### config.mk
export PLATFORM = asap7
export DESIGN_NAME = multi_timer
export DESIGN_NICKNAME = d
export VERILOG_FILES = /design/src/rtl/multi_timer_pkg.sv /design/src/rtl/timer_channel.sv /design/src/rtl/multi_timer.sv
export SDC_FILE = /design/constraint.sdc
export NUM_CORES = 1
export LEC_CHECK = 0
export BUFFER_PORTS_ARGS = -buffer_cell BUFx3_ASAP7_75t_R
export CORE_MARGIN = 1
export CORE_UTILIZATION = 45
export CORNER = TC
export CTS_CLUSTER_SIZE = 16
export DETAILED_ROUTE_END_ITERATION = 16
export GPL_ROUTABILITY_DRIVEN = 1
export PLACE_DENSITY_LB_ADDON = 0.2
export SLEW_MARGIN = 25
export SYNTH_ARGS = -nofsm -noshare
export SYNTH_HDL_FRONTEND = slang
export SYNTH_HIERARCHICAL = 1
export SYNTH_MINIMUM_KEEP_SIZE = 0
export SYNTH_SLANG_ARGS = --single-unit
### constraint.sdc
# times in ps, capacitances in fF
create_clock -name clk -period 800 [get_ports clk]
set_input_delay 80 -clock clk [delete_from_list [all_inputs] [get_ports clk]]
set_output_delay 80 -clock clk [all_outputs]
set_load 10 [all_outputs]
### src/rtl/multi_timer_pkg.sv
// multi_timer_pkg -- shared definitions for the multi-channel timer.
//   chan_state_t  : per-channel FSM state (IDLE, RUN)
//   DEF_NCH       : default number of channels
//   DEF_WIDTH     : default counter / terminal-value width
//   DEF_PRESCALE  : default shared tick divider
package multi_timer_pkg;

    typedef enum logic {
        IDLE = 1'b0,
        RUN  = 1'b1
    } chan_state_t;

    localparam int DEF_NCH      = 4;
    localparam int DEF_WIDTH    = 16;
    localparam int DEF_PRESCALE = 8;

endpackage

### src/rtl/timer_channel.sv
// timer_channel -- one independent timer channel (IDLE/RUN FSM).
//   clk, rstn : clock, asynchronous active-low reset
//   tick      : advance enable shared by all channels
//   start     : start/restart strobe; latches load_val and periodic
//   stop      : abort strobe; wins over start and over expiry
//   periodic  : 1 = reload at expiry, 0 = one-shot
//   load_val  : terminal value T; expiry after T+1 ticks
//   busy      : high while in RUN
//   done      : registered one-cycle expiry pulse
//   count     : current counter value, never above T
module timer_channel
    import multi_timer_pkg::*;
#(
    parameter int WIDTH = DEF_WIDTH
) (
    input  logic             clk,
    input  logic             rstn,
    input  logic             tick,
    input  logic             start,
    input  logic             stop,
    input  logic             periodic,
    input  logic [WIDTH-1:0] load_val,
    output logic             busy,
    output logic             done,
    output logic [WIDTH-1:0] count
);

    chan_state_t      state,   state_n;
    logic [WIDTH-1:0] cnt_q,   cnt_n;
    logic [WIDTH-1:0] term_q,  term_n;
    logic             mode_q,  mode_n;
    logic             done_q,  done_n;

    // NOTE: sequential state is updated with non-blocking assignments only,
    // so every register samples the pre-edge values of the others.
    always_ff @(posedge clk or negedge rstn) begin
        if (!rstn) begin
            state  <= IDLE;
            cnt_q  <= '0;
            term_q <= '0;
            mode_q <= 1'b0;
            done_q <= 1'b0;
        end else begin
            state  <= state_n;
            cnt_q  <= cnt_n;
            term_q <= term_n;
            mode_q <= mode_n;
            done_q <= done_n;
        end
    end

    // NOTE: every variable gets a default before any branch; otherwise a
    // path that skips an assignment would infer a latch.
    always_comb begin
        state_n = state;
        cnt_n   = cnt_q;
        term_n  = term_q;
        mode_n  = mode_q;
        done_n  = 1'b0;

        if (stop) begin
            // Harmless in IDLE: count is already 0 there.
            state_n = IDLE;
            cnt_n   = '0;
        end else if (start) begin
            state_n = RUN;
            cnt_n   = '0;
            term_n  = load_val;
            mode_n  = periodic;
        end else if (state == RUN && tick) begin
            // Equality (not overflow) ends the period, so count <= T always
            // and the WIDTH-bit counter can never wrap.
            if (cnt_q == term_q) begin
                cnt_n  = '0;
                done_n = 1'b1;
                if (!mode_q) begin
                    state_n = IDLE;
                end
            end else begin
                cnt_n = cnt_q + WIDTH'(1);
            end
        end
    end

    assign busy  = (state == RUN);
    assign done  = done_q;
    assign count = cnt_q;

endmodule

### src/rtl/multi_timer.sv
// multi_timer -- NCH independent timers sharing one advance tick.
//   clk, rstn : clock, asynchronous active-low reset
//   start     : [NCH] per-channel start/restart strobe
//   stop      : [NCH] per-channel abort strobe
//   periodic  : [NCH] per-channel mode, sampled at start
//   load_val  : [NCH*WIDTH] terminal values, channel i at [i*WIDTH +: WIDTH]
//   busy      : [NCH] channel in RUN
//   done      : [NCH] one-cycle expiry pulse
//   count     : [NCH*WIDTH] current counter values
// Build option: define MULTI_TIMER_PRESCALER_EN to divide the tick by
// PRESCALE with a free-running shared prescaler; otherwise tick is always 1.
module multi_timer
    import multi_timer_pkg::*;
#(
    parameter int NCH      = DEF_NCH,
    parameter int WIDTH    = DEF_WIDTH,
    parameter int PRESCALE = DEF_PRESCALE
) (
    input  logic                 clk,
    input  logic                 rstn,
    input  logic [NCH-1:0]       start,
    input  logic [NCH-1:0]       stop,
    input  logic [NCH-1:0]       periodic,
    input  logic [NCH*WIDTH-1:0] load_val,
    output logic [NCH-1:0]       busy,
    output logic [NCH-1:0]       done,
    output logic [NCH*WIDTH-1:0] count
);

    logic tick;

`ifdef MULTI_TIMER_PRESCALER_EN
    localparam int PS_W = (PRESCALE > 2) ? $clog2(PRESCALE) : 1;

    logic [PS_W-1:0] ps_cnt;

    // Free-running regardless of channel activity, so the first tick after a
    // start lands anywhere from 1 to PRESCALE cycles later.
    always_ff @(posedge clk or negedge rstn) begin
        if (!rstn) begin
            ps_cnt <= '0;
        end else if (ps_cnt == PS_W'(PRESCALE - 1)) begin
            ps_cnt <= '0;
        end else begin
            ps_cnt <= ps_cnt + PS_W'(1);
        end
    end

    assign tick = (ps_cnt == PS_W'(PRESCALE - 1));
`else
    // PRESCALE has no meaning without the prescaler; keep it referenced.
    logic unused_prescale;
    assign unused_prescale = (PRESCALE > 1);
    assign tick            = 1'b1;
`endif

    for (genvar i = 0; i < NCH; i++) begin : g_ch
        timer_channel #(
            .WIDTH (WIDTH)
        ) u_ch (
            .clk      (clk),
            .rstn     (rstn),
            .tick     (tick),
            .start    (start[i]),
            .stop     (stop[i]),
            .periodic (periodic[i]),
            .load_val (load_val[i*WIDTH +: WIDTH]),
            .busy     (busy[i]),
            .done     (done[i]),
            .count    (count[i*WIDTH +: WIDTH])
        );
    end

endmodule

# Word level (Yosys, flattened, before mapping)
# Cells that the tools add are included.
[word_totals]
elab_cells = 92
ff_bits = 140
output_inout_bits = 72
[classes]
n_eq_ne = 4
n_addsub = 4
mux = 52
bitwise = 4
n_reduce_logical = 8
[ops]
columns = ["op", "n"]
rows = [
  ["2-to-1 mux 16 bit", 16],
  ["adder 16 x 1 -> 16 bit, second input constant", 4],
  ["equality test 16 bit", 4],
  ["2-to-1 mux 1 bit", 36],
  ["nonzero test 3 bit", 4],
  ["AND reduction 2 bit", 4],
  ["inverter 1 bit", 4],
]

# Depth between registers and ports, before layout
# Gate-level depths: netlist (run 1).
[depth]
word_depth = 5
ltp_mapped = 7
ltp_nobuf = 5

# By module
# The synthesis (run 1) kept the hierarchy.
[by_module_without_submodules]
columns = ["module", "cells_each", "n_inst", "area_each_um2", "seq_area_each_um2"]
rows = [
  ["timer_channel (g_ch[0].u_ch ...)", 197, 3, 28.868, 13.268],
  ["timer_channel (g_ch[3].u_ch)", 189, 1, 28.285, 13.268],
  ["multi_timer", 1, 1, 0.044, 0.000],
]

# Worst setup path after synthesis (run 1)
# OpenSTA, ideal clock, no wires.
[synth_timing]
path_type = "register to register"
startpoint = "register g_ch[3].u_ch.cnt_q[4]"
endpoint = "register g_ch[3].u_ch.cnt_q[11]"
t_arrival_ps = 294.1
setup_time_ps = 21.8
n_path_buf = 1
slack_ps = 484.1
stages_incl_launch_ff = 7
t_required_ps = 778.2
cell_sequence = "DFFASRHQNx1 INVx1 OA222x2 AND5x1 NAND2x1 BUFx2 AND4x2"
[synth_between]
elab_chain_cells = 5
[synth_rtl]
columns = ["item", "line_no", "text"]
rows = [
  ["from (decl)", "timer_channel.sv:29", "logic [WIDTH-1:0] cnt_q, cnt_n;"],
  ["from (signal assigned)", "timer_channel.sv:45", "cnt_q <= cnt_n;"],
  ["adder 16 x 1 -> 16 bit / equality test 16 bit (equally long branches)", "timer_channel.sv:80, timer_channel.sv:73", ""],
  ["2-to-1 mux 16 bit *", "timer_channel.sv:73", "if (cnt_q == term_q) begin"],
  ["2-to-1 mux 16 bit *", "timer_channel.sv:70", "end else if (state == RUN && tick) begin"],
  ["2-to-1 mux 16 bit *", "timer_channel.sv:65", "end else if (start) begin"],
  ["2-to-1 mux 16 bit *", "timer_channel.sv:61", "if (stop) begin"],
]
# Every way passes the cells marked *; elsewhere a longest branch is shown, timed or not. The select of a mux whose other input is x is not followed.
# A chain may end at the register's enable or synchronous reset.

# Worst setup path in the final report (run 1)
[layout_timing]
startpoint = "register g_ch[2].u_ch.cnt_q[0]"
endpoint = "output port count[32]"
[layout_rtl]
columns = ["item", "line_no", "text"]
rows = [
  ["from (decl)", "timer_channel.sv:29", ""],
  ["from (signal assigned)", "timer_channel.sv:45", ""],
  ["to (decl)", "multi_timer.sv:27", "output logic [NCH*WIDTH-1:0] count"],
]
# No word-level cell between the ends.

==> flow_summary_export.csv, run 1 <==
group,metric,value,unit
sta,fin_crit_sh,43.01,%
clock_tree,ctsLongestPathBuffers,2,
worst_setup_path,worstPathRequired,720,ps
drt,routed_wirelength,2.286,mm
cells_and_area,syn_to_final_growth,22.92,%
sta,worst_slew_pin_slew,152.0,ps
power,vdd_drop_max,0.001391,V
floorplan,core_area,249.5,sq um
sta,maxSlewViolCount,0,
floorplan,rows,58,
yosys,ys_ff_latch,140,
yosys,synth_compound_gate_area_share,12.63,%
place,routabilityCongestion,0.5418,
place,dpl.hpwl,1.696,mm
clock_tree,clock-sinks,140,
sta,relSlewSlack,52.50,%
sta,hold_violations,0,
worst_setup_path,arrival,264,ps
sta,setup_viol,0,
yosys,ys_seq_area_share,46.18,%
cells_and_area,drive_gt1_share,30.41,%
grt,grt_usage,8.627,%
job,cap_viol_max_count,0,
cells_and_area,diodes,0,
clock_tree,htreeDepth,4,
cells_and_area,final_area,141.3,sq um
power,p_per_area,3193,mW/mm^2
yosys,synthAdderAreaFrac,0,%
worst_setup_path,crit_path_start_kind,"register",
floorplan,die_h,17.98,um
cells_and_area,stdcell_count,1201,
drt,viasPerCell,6.775,
grt,grt_start_max_net_pins,80,
yosys,synth_warnings,36,
drt,post_drt_wl_per_cell,1.903,um
clock_tree,cts_setup_buffers,0,
sta,skew,10.79,ps
floorplan,io_pins,150,
floorplan,dieArea,323.3,sq um
drt,ant_nets,0,
hold_path,min_path_type,"in -> reg",
yosys,synth_area,114.9,sq um
floorplan,initial_core_util,46.07,%
clock_tree,root_buffer,"BUFx4",
grt,grt_pass1_vias,7313,
clock_tree,clock_latency,88,ps
yosys,yosys.area_share.simple,24.51,%
drt,vias,8137,
sta,timing.fmax,2907,MHz
yosys,avgSynthCellArea,0.1472,sq um
floorplan,die_width,17.98,um
clock_tree,cts_tree,"built",
grt,grt.overflow.total,0,
clock_tree,numCtsBuffers,17,
yosys,synth_xor_area_share,10.19,%
sta,period_needed,344.1,ps
place,port_buffers,149,
yosys,postSynthCellCount,781,
yosys,synth_comb_area_leader,"simple AND/OR/NAND/NOR gates",
place,placedCellCount,1165,
cells_and_area,final_util,56.63,%
worst_setup_path,endpoint_kind,"output port",
grt,grt_pass1_wl,3.637,mm
drt,dr.pass1.iters,4,
drt,drt_iter0_drc,159,
worst_setup_path,path_class,"reg -> out",
sta,rsz0062_at_grt,"no",
outcome,outcome,"complete, no violations",
place,placed_cell_area,135.1,sq um
drt,drc_errors,0,
power,leakage,102.9,nW
clock_tree,clkTransAtPathRegs,19,ps
cells_and_area,final_net_count,1151,
yosys,synth_cell_types,35,
worst_setup_path,path_max_fanout,13,
sta,tns,0,ps
==> worst paths after layout <==
check / from / to / slack [ps] / cells past startpoint
setup / recovery: g_ch[2].u_ch/count[0] / count[32] / 456 / 2
max in group asynchronous: rstn / g_ch[1].u_ch/term_q[3] / 624 / 5
hold reg to reg: g_ch[3].u_ch/busy / g_ch[3].u_ch/busy / 71 / 1
hold / removal: load_val[34] / g_ch[2].u_ch/term_q[2] / 8 / 2
min in group asynchronous: rstn / g_ch[0].u_ch/term_q[4] / 20 / 3
setup reg to reg: g_ch[3].u_ch/count[3] / g_ch[3].u_ch/count[14] / 457 / 5
==> registers in the layout, indices dropped and copies added, names as in the netlist <==
register	flops
g_ch.u_ch/count	64
g_ch.u_ch/busy	4
g_ch.u_ch/mode_q	4
g_ch.u_ch/done	4
g_ch.u_ch/term_q	64
==> synth_stat cells <==
cell type	n	share of area, %
DFFASRHQNx1	140	46
INVx1	97	3.7
AO21x1	70	5.3
XNOR2x2	67	9.3
NOR2x1	65	4.9
OR3x1	49	3.7
OR4x1	34	3.0
AND4x1	33	2.9
NAND2x1	31	2.4
AND3x1	26	2.0
OAI21x1	26	2.6
AND2x2	22	1.7
BUFx2	18	1.1
OA21x2	15	1.3
OR5x1	10	1.0
OA211x2	8	0.81
BUFx3	7	0.53
OR2x2	7	0.53
XOR2x2	6	0.84
BUFx6f	5	0.63
TIEHIx1	5	0.19
AND4x2	4	0.41
NOR2x2	4	0.51
AND3x2	3	0.27
AND5x1	3	0.30
AO221x1	3	0.38
AO222x2	3	0.46
AOI211x1	3	0.46
BUFx4f	3	0.30
NAND3x1	3	0.42
NOR3x1	3	0.42
OA31x2	3	0.57
OAI22x1	3	0.38
AOI22x1	1	0.13
OA222x2	1	0.15
==> cell usage in the layout, fill, tap and decap left out, types with 4 or more instances in the layout <==
master / netlist / routed
INVx1: 97 / 97
NOR2x1: 65 / 65
TIEHIx1: 5 / 155
BUFx3: 7 / 150
INVx3: 0 / 4
AO21x1: 70 / 70
OR5x1: 10 / 10
DFFASRHQNx1: 140 / 140
OR2x2: 7 / 7
OR4x1: 34 / 34
OA21x2: 15 / 15
XNOR2x2: 67 / 67
AND4x2: 4 / 4
OAI21x1: 26 / 26
OR3x1: 49 / 49
AND2x2: 22 / 22
OA211x2: 8 / 8
NAND2x1: 31 / 31
AND3x1: 26 / 26
NOR2x2: 4 / 4
BUFx10: 0 / 17
AND4x1: 33 / 33
XOR2x2: 6 / 6
==> cell families after synthesis <==
kind of cell           Yosys count
AND/OR/NAND/NOR                297
flip-flops                     140
AO/OA/AOI/OAI                  136
buffers and inverters          130
XOR/XNOR                        73
other                            5
==> routing by layer <==
| layer | wire [um] | GRT usage [%] |
|---|---|---|
| M2 | 912 | 20.68 |
| M3 | 1097 | 16.27 |
| M4 | 180 | 2.828 |
| M5 | 96 | 2.923 |
| M6 | 0 | 0 |
| M7 | 0 | 0 |
==> through the flow <==
step / worst slack [ps] / hold WS, ps / total power, W
2_1_floorplan: 484.1 / 58.84 / 0.0002379
3_3_place_gp: 444.6 / 71.66 / 0.0002566
3_5_place_dp: 443.7 / 70.21 / 0.0002570
4_1_cts: 459.6 / 6.786 / 0.0004514
5_1_grt: 446.5 / 2.093 / 0.0004657
6_report: 455.9 / 8.249 / 0.0004511
==> where the power goes <==
part	switching [W]	leakage, nW	internal, W	total [W]
Combinational	0.0000397	74.1	0.0000457	0.0000854
Sequential	0.0000142	21.9	0.000156	0.000170
Clock	0.0000907	6.88	0.000104	0.000195
Total	0.000145	103	0.000306	0.000451
==> cell type report <==
cell class / count / area [sq um]
multi-input cells: 506 / 54.40
repair buffers: 156 / 14.57
fillers: 1360 / 108.2
well taps: 116 / 3.383
inverters: 97 / 4.243
clock inverters: 12 / 1.094
clock buffers: 19 / 3.747
flip-flops and latches: 140 / 53.07
tie cells: 155 / 6.780
==> critical path, stage by stage, from the launching register on <==
cell,delay [ps]
DFFASRHQNx1,103
INVx1,32
BUFx3,37
==> what timing repair did <==
action,4_1_cts,5_1_grt
endpoints found under the hold margin,0,2
hold buffers,0,2
setup endpoints to repair,0,0
resized for setup,0,0
No activity file was read; power rests on OpenSTA's default activity.
==> run 2: changes to the inputs <==
==> constraint.sdc (replaced) <==
# times in ps, capacitances in fF
create_clock -name clk -period 283 [get_ports clk]
set_input_delay 28.3 -clock clk [delete_from_list [all_inputs] [get_ports clk]]
set_output_delay 28.3 -clock clk [all_outputs]
set_load 10 [all_outputs]
==> flow_summary_export.csv, run 2 (synthesis results as in run 1) <==
group,metric,value,unit
sta,hold_violations,0,
cells_and_area,multi_input_area,54.62,sq um
worst_setup_path,startpoint,"g_ch[1].u_ch/count[1]",
power,finalPower,0.001387,W
worst_setup_path,crit_path_start_kind,"register",
sta,rsz0062_at_grt,"yes",
outcome,outcome,"complete, no violations",
grt,grt_pass1_vias,9089,
worst_setup_path,regToRegEndpoint,"g_ch[1].u_ch/count[11]",
cells_and_area,syn_to_final_growth,45.16,%
worst_setup_path,r2r_slack,5,ps
worst_setup_path,path_max_fanout,7,
worst_setup_path,worst-r2r-cell-count,5,
cells_and_area,nFillCells,1300,
place,placed_cell_area,143.1,sq um
drt,drt_iter0_drc,149,
power,power_switching,0.0004556,W
worst_setup_path,worstPathRequired,349,ps
clock_tree,clock_latency,87,ps
cells_and_area,final_util,66.88,%
drt,m4_length,233,um
floorplan,io_pins,150,
cells_and_area,drive_gt1_share,47.05,%
cells_and_area,seqCellArea,53.07,sq um
drt,ant_nets,0,
cells_and_area,mostFrequentLayoutCells,"BUFx3, BUFx2, TIEHIx1",
sta,relSlewSlack,53.67,%
drt,routed_wirelength,2.787,mm
cells_and_area,top_regs,"g_ch.u_ch/count x64, g_ch.u_ch/term_q x64",
cells_and_area,diodes,0,
power,leakage,136.2,nW
sta,period_needed,278.2,ps
grt,grt_pass1_wl,4.398,mm
drt,post_drt_wl_per_cell,1.832,um
floorplan,dieArea,323.3,sq um
worst_setup_path,crit_end,"g_ch[1].u_ch/count[11]",
power,clkPwrFrac,40.7,%
hold_path,min_path_type,"in -> reg",
sta,timing.fmax,3594,MHz
place,dpl.hpwl,1.928,mm
drt,drc_errors,0,
floorplan,die_h,17.98,um
clock_tree,htreeDepth,4,
drt,vias,9802,
floorplan,core_area,249.5,sq um
power,netSwitchingFraction,32.85,%
sta,fin_crit_sh,98.32,%
clock_tree,cts_tree,"built",
power,internal_power,0.0009312,W
worst_setup_path,reg2reg_from,"g_ch[1].u_ch/count[1]",
clock_tree,numCtsBuffers,17,
sta,maxSlewViolCount,0,
job,cap_viol_max_count,0,
grt,grt_start_max_net_pins,50,
sta,skew,7.106,ps
clock_tree,clock-sinks,140,
drt,viasPerCell,6.444,
place,port_buffers,149,
sta,worst_slew_pin_slew,148.3,ps
floorplan,die_width,17.98,um
worst_setup_path,arrival,344,ps
grt,grt.overflow.total,0,
clock_tree,ctsLongestPathBuffers,2,
sta,holdWs,5.958,ps
cells_and_area,final_area,166.8,sq um
sta,setup_viol,0,
cells_and_area,final_net_count,1470,
power,vdd_drop_max,0.003430,V
drt,wl_m3,1.425,mm
power,pwr-share-seq,34.5,%
drt,dr.pass1.iters,3,
power,combinationalPowerShare,24.8,%
power,p_per_area,8313,mW/mm^2
grt,grt_usage,10.47,%
clock_tree,root_buffer,"BUFx4",
floorplan,initial_core_util,46.07,%
sta,tns,0,ps
place,routabilityCongestion,0.5587,
drt,wl_m2,1.048,mm
clock_tree,clkTransAtPathRegs,18,ps
cells_and_area,layout_commonest_cell,"BUFx3",
worst_setup_path,endpoint_kind,"register",
floorplan,rows,58,
worst_setup_path,path_class,"reg -> reg",
[run 2: repair_timing]
item,in CTS,in global routing
pin swaps,0,11
hold endpoints to repair,137,10
resized for setup,0,5
hold buffers,220,4
setup endpoints to repair,1,29
setup buffers,2,9
[run 2: worst max-delay path, stage by stage (launching register included)]
cell and delay, ps:
DFFASRHQNx1 81, OR4x1 48, OR4x1 39, OR3x1 39
XNOR2x2 34, AND2x2 19
[run 2: metrics by stage]
stage / std cells / setup slack, ps
finish: 1521 / 4.766
global route: 1521 / -1.085
CTS: 1506 / 0.7165
detailed placement: 1252 / 0.07233
global placement: 1252 / 4.806
floorplan: 931 / -16.45
[run 2: power groups by stage]
stage               Clock [W]  Combinational, W  Sequential, W
floorplan                   0          0.000187       0.000485
global placement            0          0.000259       0.000488
detailed placement          0          0.000260       0.000488
CTS                  0.000565          0.000334       0.000479
global route         0.000588          0.000359       0.000480
finish               0.000565          0.000344       0.000478
[run 2: metal layers]
layer  share of wire (%)  track usage (%)  up-vias
M7                     0                0        -
M1                     -                -     3723
M2                    38            24.13     5367
M5                   2.8            2.623        0
M3                    51            21.83      613
M4                   8.4            2.635       99
M6                     0                0        0
[run 2: how the worst min path moves through the flow]
stage	start	cells after the start	endpoint	slack, ps
6_report	stop[2]	4	g_ch[2].u_ch/term_q[7]	6
5_1_grt	stop[2]	4	g_ch[2].u_ch/term_q[7]	1
4_1_cts	stop[2]	4	g_ch[2].u_ch/term_q[7]	0.3
3_5_place_dp	stop[3]	2	g_ch[3].u_ch/busy	48
3_3_place_gp	stop[3]	2	g_ch[3].u_ch/busy	48
2_1_floorplan	rstn	0	g_ch[0].u_ch/busy	7
[run 2: layout make-up]
| class | count | share of cell area, % |
|---|---|---|
| Multi-Input combinational cell | 506 | 32.74 |
| Sequential cell | 140 | 31.81 |
| Tie cell | 155 | 4.064 |
| Tap cell | 116 | 2.027 |
| Clock buffer | 19 | 2.185 |
| Inverter | 97 | 2.613 |
| Timing Repair Buffer | 475 | 23.41 |
| Clock inverter | 13 | 1.154 |
==> run 3: changes to the inputs <==
--- a/config.mk
+++ b/config.mk
@@ -12,7 +12,7 @@
 export CTS_CLUSTER_SIZE = 16
 export DETAILED_ROUTE_END_ITERATION = 16
 export GPL_ROUTABILITY_DRIVEN = 1
-export PLACE_DENSITY_LB_ADDON = 0.2
+export PLACE_DENSITY = 0.74
 export SLEW_MARGIN = 25
 export SYNTH_ARGS = -nofsm -noshare
 export SYNTH_HDL_FRONTEND = slang
==> flow_summary_export.csv, run 3 (synthesis results as in run 1) <==
group,metric,value,unit
outcome,outcome,"complete, no violations",
place,placed_cell_area,142.9,sq um
hold_path,hold_start,"stop[1]",
worst_setup_path,regToRegEndpoint,"g_ch[1].u_ch/count[11]",
worst_setup_path,critical_path.slowest_cell,"DFFASRHQNx1",
cells_and_area,drive_gt1_share,47.09,%
drt,wl_m2,985,um
power,vdd_drop_max,0.004283,V
grt,grt_pass1_wl,4.399,mm
power,finalPower,0.001421,W
place,routabilityCongestion,0.5707,
drt,routed_wirelength,2.805,mm
worst_setup_path,path_class,"reg -> reg",
cells_and_area,nFillCells,1149,
power,p_per_area,8443,mW/mm^2
clock_tree,clock-sinks,140,
worst_setup_path,max_stage_delay,74,ps
clock_tree,numCtsBuffers,17,
drt,viasPerCell,6.440,
sta,relSlewSlack,54.43,%
place,post-place-ws,1.053,ps
worst_setup_path,cp_cell_sequence,"OR4x1 -> OR4x1 -> OR3x1 -> XNOR2x2 -> AND2x2",
worst_setup_path,reg2reg_from,"g_ch[1].u_ch/count[3]",
worst_setup_path,path_max_fanout,4,
sta,skew,10.25,ps
cells_and_area,mostFrequentLayoutCells,"BUFx3, BUFx2, TIEHIx1",
clock_tree,ctsLongestPathBuffers,2,
floorplan,io_pins,150,
clock_tree,cts_tree,"built",
sta,fin_crit_sh,99.61,%
drt,dr.pass1.iters,4,
worst_setup_path,crit_path_start_kind,"register",
worst_setup_path,arrival,346,ps
power,leakage,137.4,nW
sta,hold_violations,0,
clock_tree,root_buffer,"BUFx4",
drt,wl_m3,1.443,mm
hold_path,min_path_type,"in -> reg",
sta,period_needed,281.9,ps
worst_setup_path,worst-r2r-cell-count,5,
sta,timing.fmax,3547,MHz
cells_and_area,layout_commonest_cell,"BUFx3",
place,port_buffers,149,
cells_and_area,diodes,0,
sta,tns,0,ps
clock_tree,clock_latency,89,ps
worst_setup_path,r2r_slack,1,ps
floorplan,rows,58,
grt,grt_pass1_vias,9230,
grt,grt.overflow.total,0,
sta,rsz0062_at_grt,"yes",
cells_and_area,final_area,168.3,sq um
sta,worst_slew_pin_slew,145.8,ps
worst_setup_path,cpMostUsedCell,"OR4x1",
drt,drt_iter0_drc,203,
floorplan,initial_core_util,46.07,%
hold_path,whs_path_depth,4,
clock_tree,htreeDepth,4,
drt,m4_length,288,um
drt,ant_nets,0,
clock_tree,clkTransAtPathRegs,17,ps
cells_and_area,syn_to_final_growth,46.47,%
job,cap_viol_max_count,0,
worst_setup_path,worstPathRequired,347,ps
worst_setup_path,endpoint_kind,"register",
grt,grt_start_max_net_pins,66,
grt,grt_usage,10.40,%
cells_and_area,top_regs,"g_ch.u_ch/count x64, g_ch.u_ch/term_q x64",
hold_path,holdPathEnd,"g_ch[1].u_ch/term_q[7]",
cells_and_area,final_net_count,1473,
floorplan,dieArea,323.3,sq um
drt,drc_errors,0,
floorplan,die_width,17.98,um
floorplan,die_h,17.98,um
floorplan,core_area,249.5,sq um
sta,setup_viol,0,
sta,setup_ws,1.104,ps
place,dpl.hpwl,1.899,mm
drt,post_drt_wl_per_cell,1.841,um
drt,vias,9814,
sta,maxSlewViolCount,0,
-- run 3: cell types whose count changed in the layout (fill, tap and decap cells not counted), moves of 2 or more --
cell,before,now
CKINVDCx6p67,0,6
OA21x2,15,17
INVx5,3,1
BUFx12f,2,0
INVx4,4,1
-- run 3: per-stage QoR --
stage | hold WS, ps | std cells | util, %
after CTS | 0.9222 | 1504 | 66.76
final | 5.230 | 1524 | 67.48
after floorplan | 7.137 | 931 | -
after global placement | 37.34 | 1247 | 57.26
after detailed placement | 37.50 | 1247 | 57.26
after global routing | 0.3442 | 1524 | 67.48
-- run 3: what timing repair did --
item                                   4_1_cts  5_1_grt
cloned                                       0        2
pin swaps                                    1       11
setup endpoints to repair                    3       28
gates resized for setup                      0        4
setup buffers                                3       15
endpoints found under the hold margin      148        8
hold buffers                               222        3
-- run 3: layout make-up --
| cell class | instances | area (sq um) | area share (%) |
|---|---|---|---|
| tie | 155 | 6.780 | 4.027 |
| sequential | 140 | 53.07 | 31.53 |
| clock buffer | 18 | 3.572 | 2.122 |
| timing repair buffer | 476 | 38.93 | 23.12 |
| multi-input combinational | 508 | 54.65 | 32.46 |
| inverter | 97 | 4.359 | 2.590 |
| tap | 116 | 3.383 | 2.009 |
| clock inverter | 14 | 3.601 | 2.139 |
-- run 3: how the worst max path moves through the flow --
stage / start / to / slack [ps] / cells after the start
2_1_floorplan: g_ch[3].u_ch/count[4] / g_ch[3].u_ch/count[11] / -16 / 6
5_1_grt: g_ch[2].u_ch/count[3] / g_ch[2].u_ch/count[11] / -2 / 5
6_report: g_ch[1].u_ch/count[3] / g_ch[1].u_ch/count[11] / 1 / 5
3_5_place_dp: g_ch[2].u_ch/count[6] / g_ch[2].u_ch/count[13] / 1 / 5
3_3_place_gp: g_ch[2].u_ch/count[6] / g_ch[2].u_ch/count[13] / 3 / 5
4_1_cts: g_ch[0].u_ch/count[2] / g_ch[0].u_ch/count[11] / 0.6 / 5
-- run 3: where the power goes --
group	internal, W	switching (W)	leakage, nW
Combinational	0.000195	0.000144	108
Sequential	0.000441	0.0000371	21.9
Clock	0.000301	0.000303	7.58
Total	0.000937	0.000484	137
-- run 3: critical path, delay by kind of cell (launching register included) --
kind	cells	cell delay, ps
flip-flops	1	74
XOR/XNOR	1	35
AND/OR/NAND/NOR	4	152
-- run 3: layer usage --
layer	vias up	part of all wire [%]	GRT usage [%]
M1	3733	-	-
M2	5338	35	23.08
M3	630	51	21.97
M4	111	10	3.251
M5	2	3.1	2.536
M6	0	0	0
M7	-	0	0
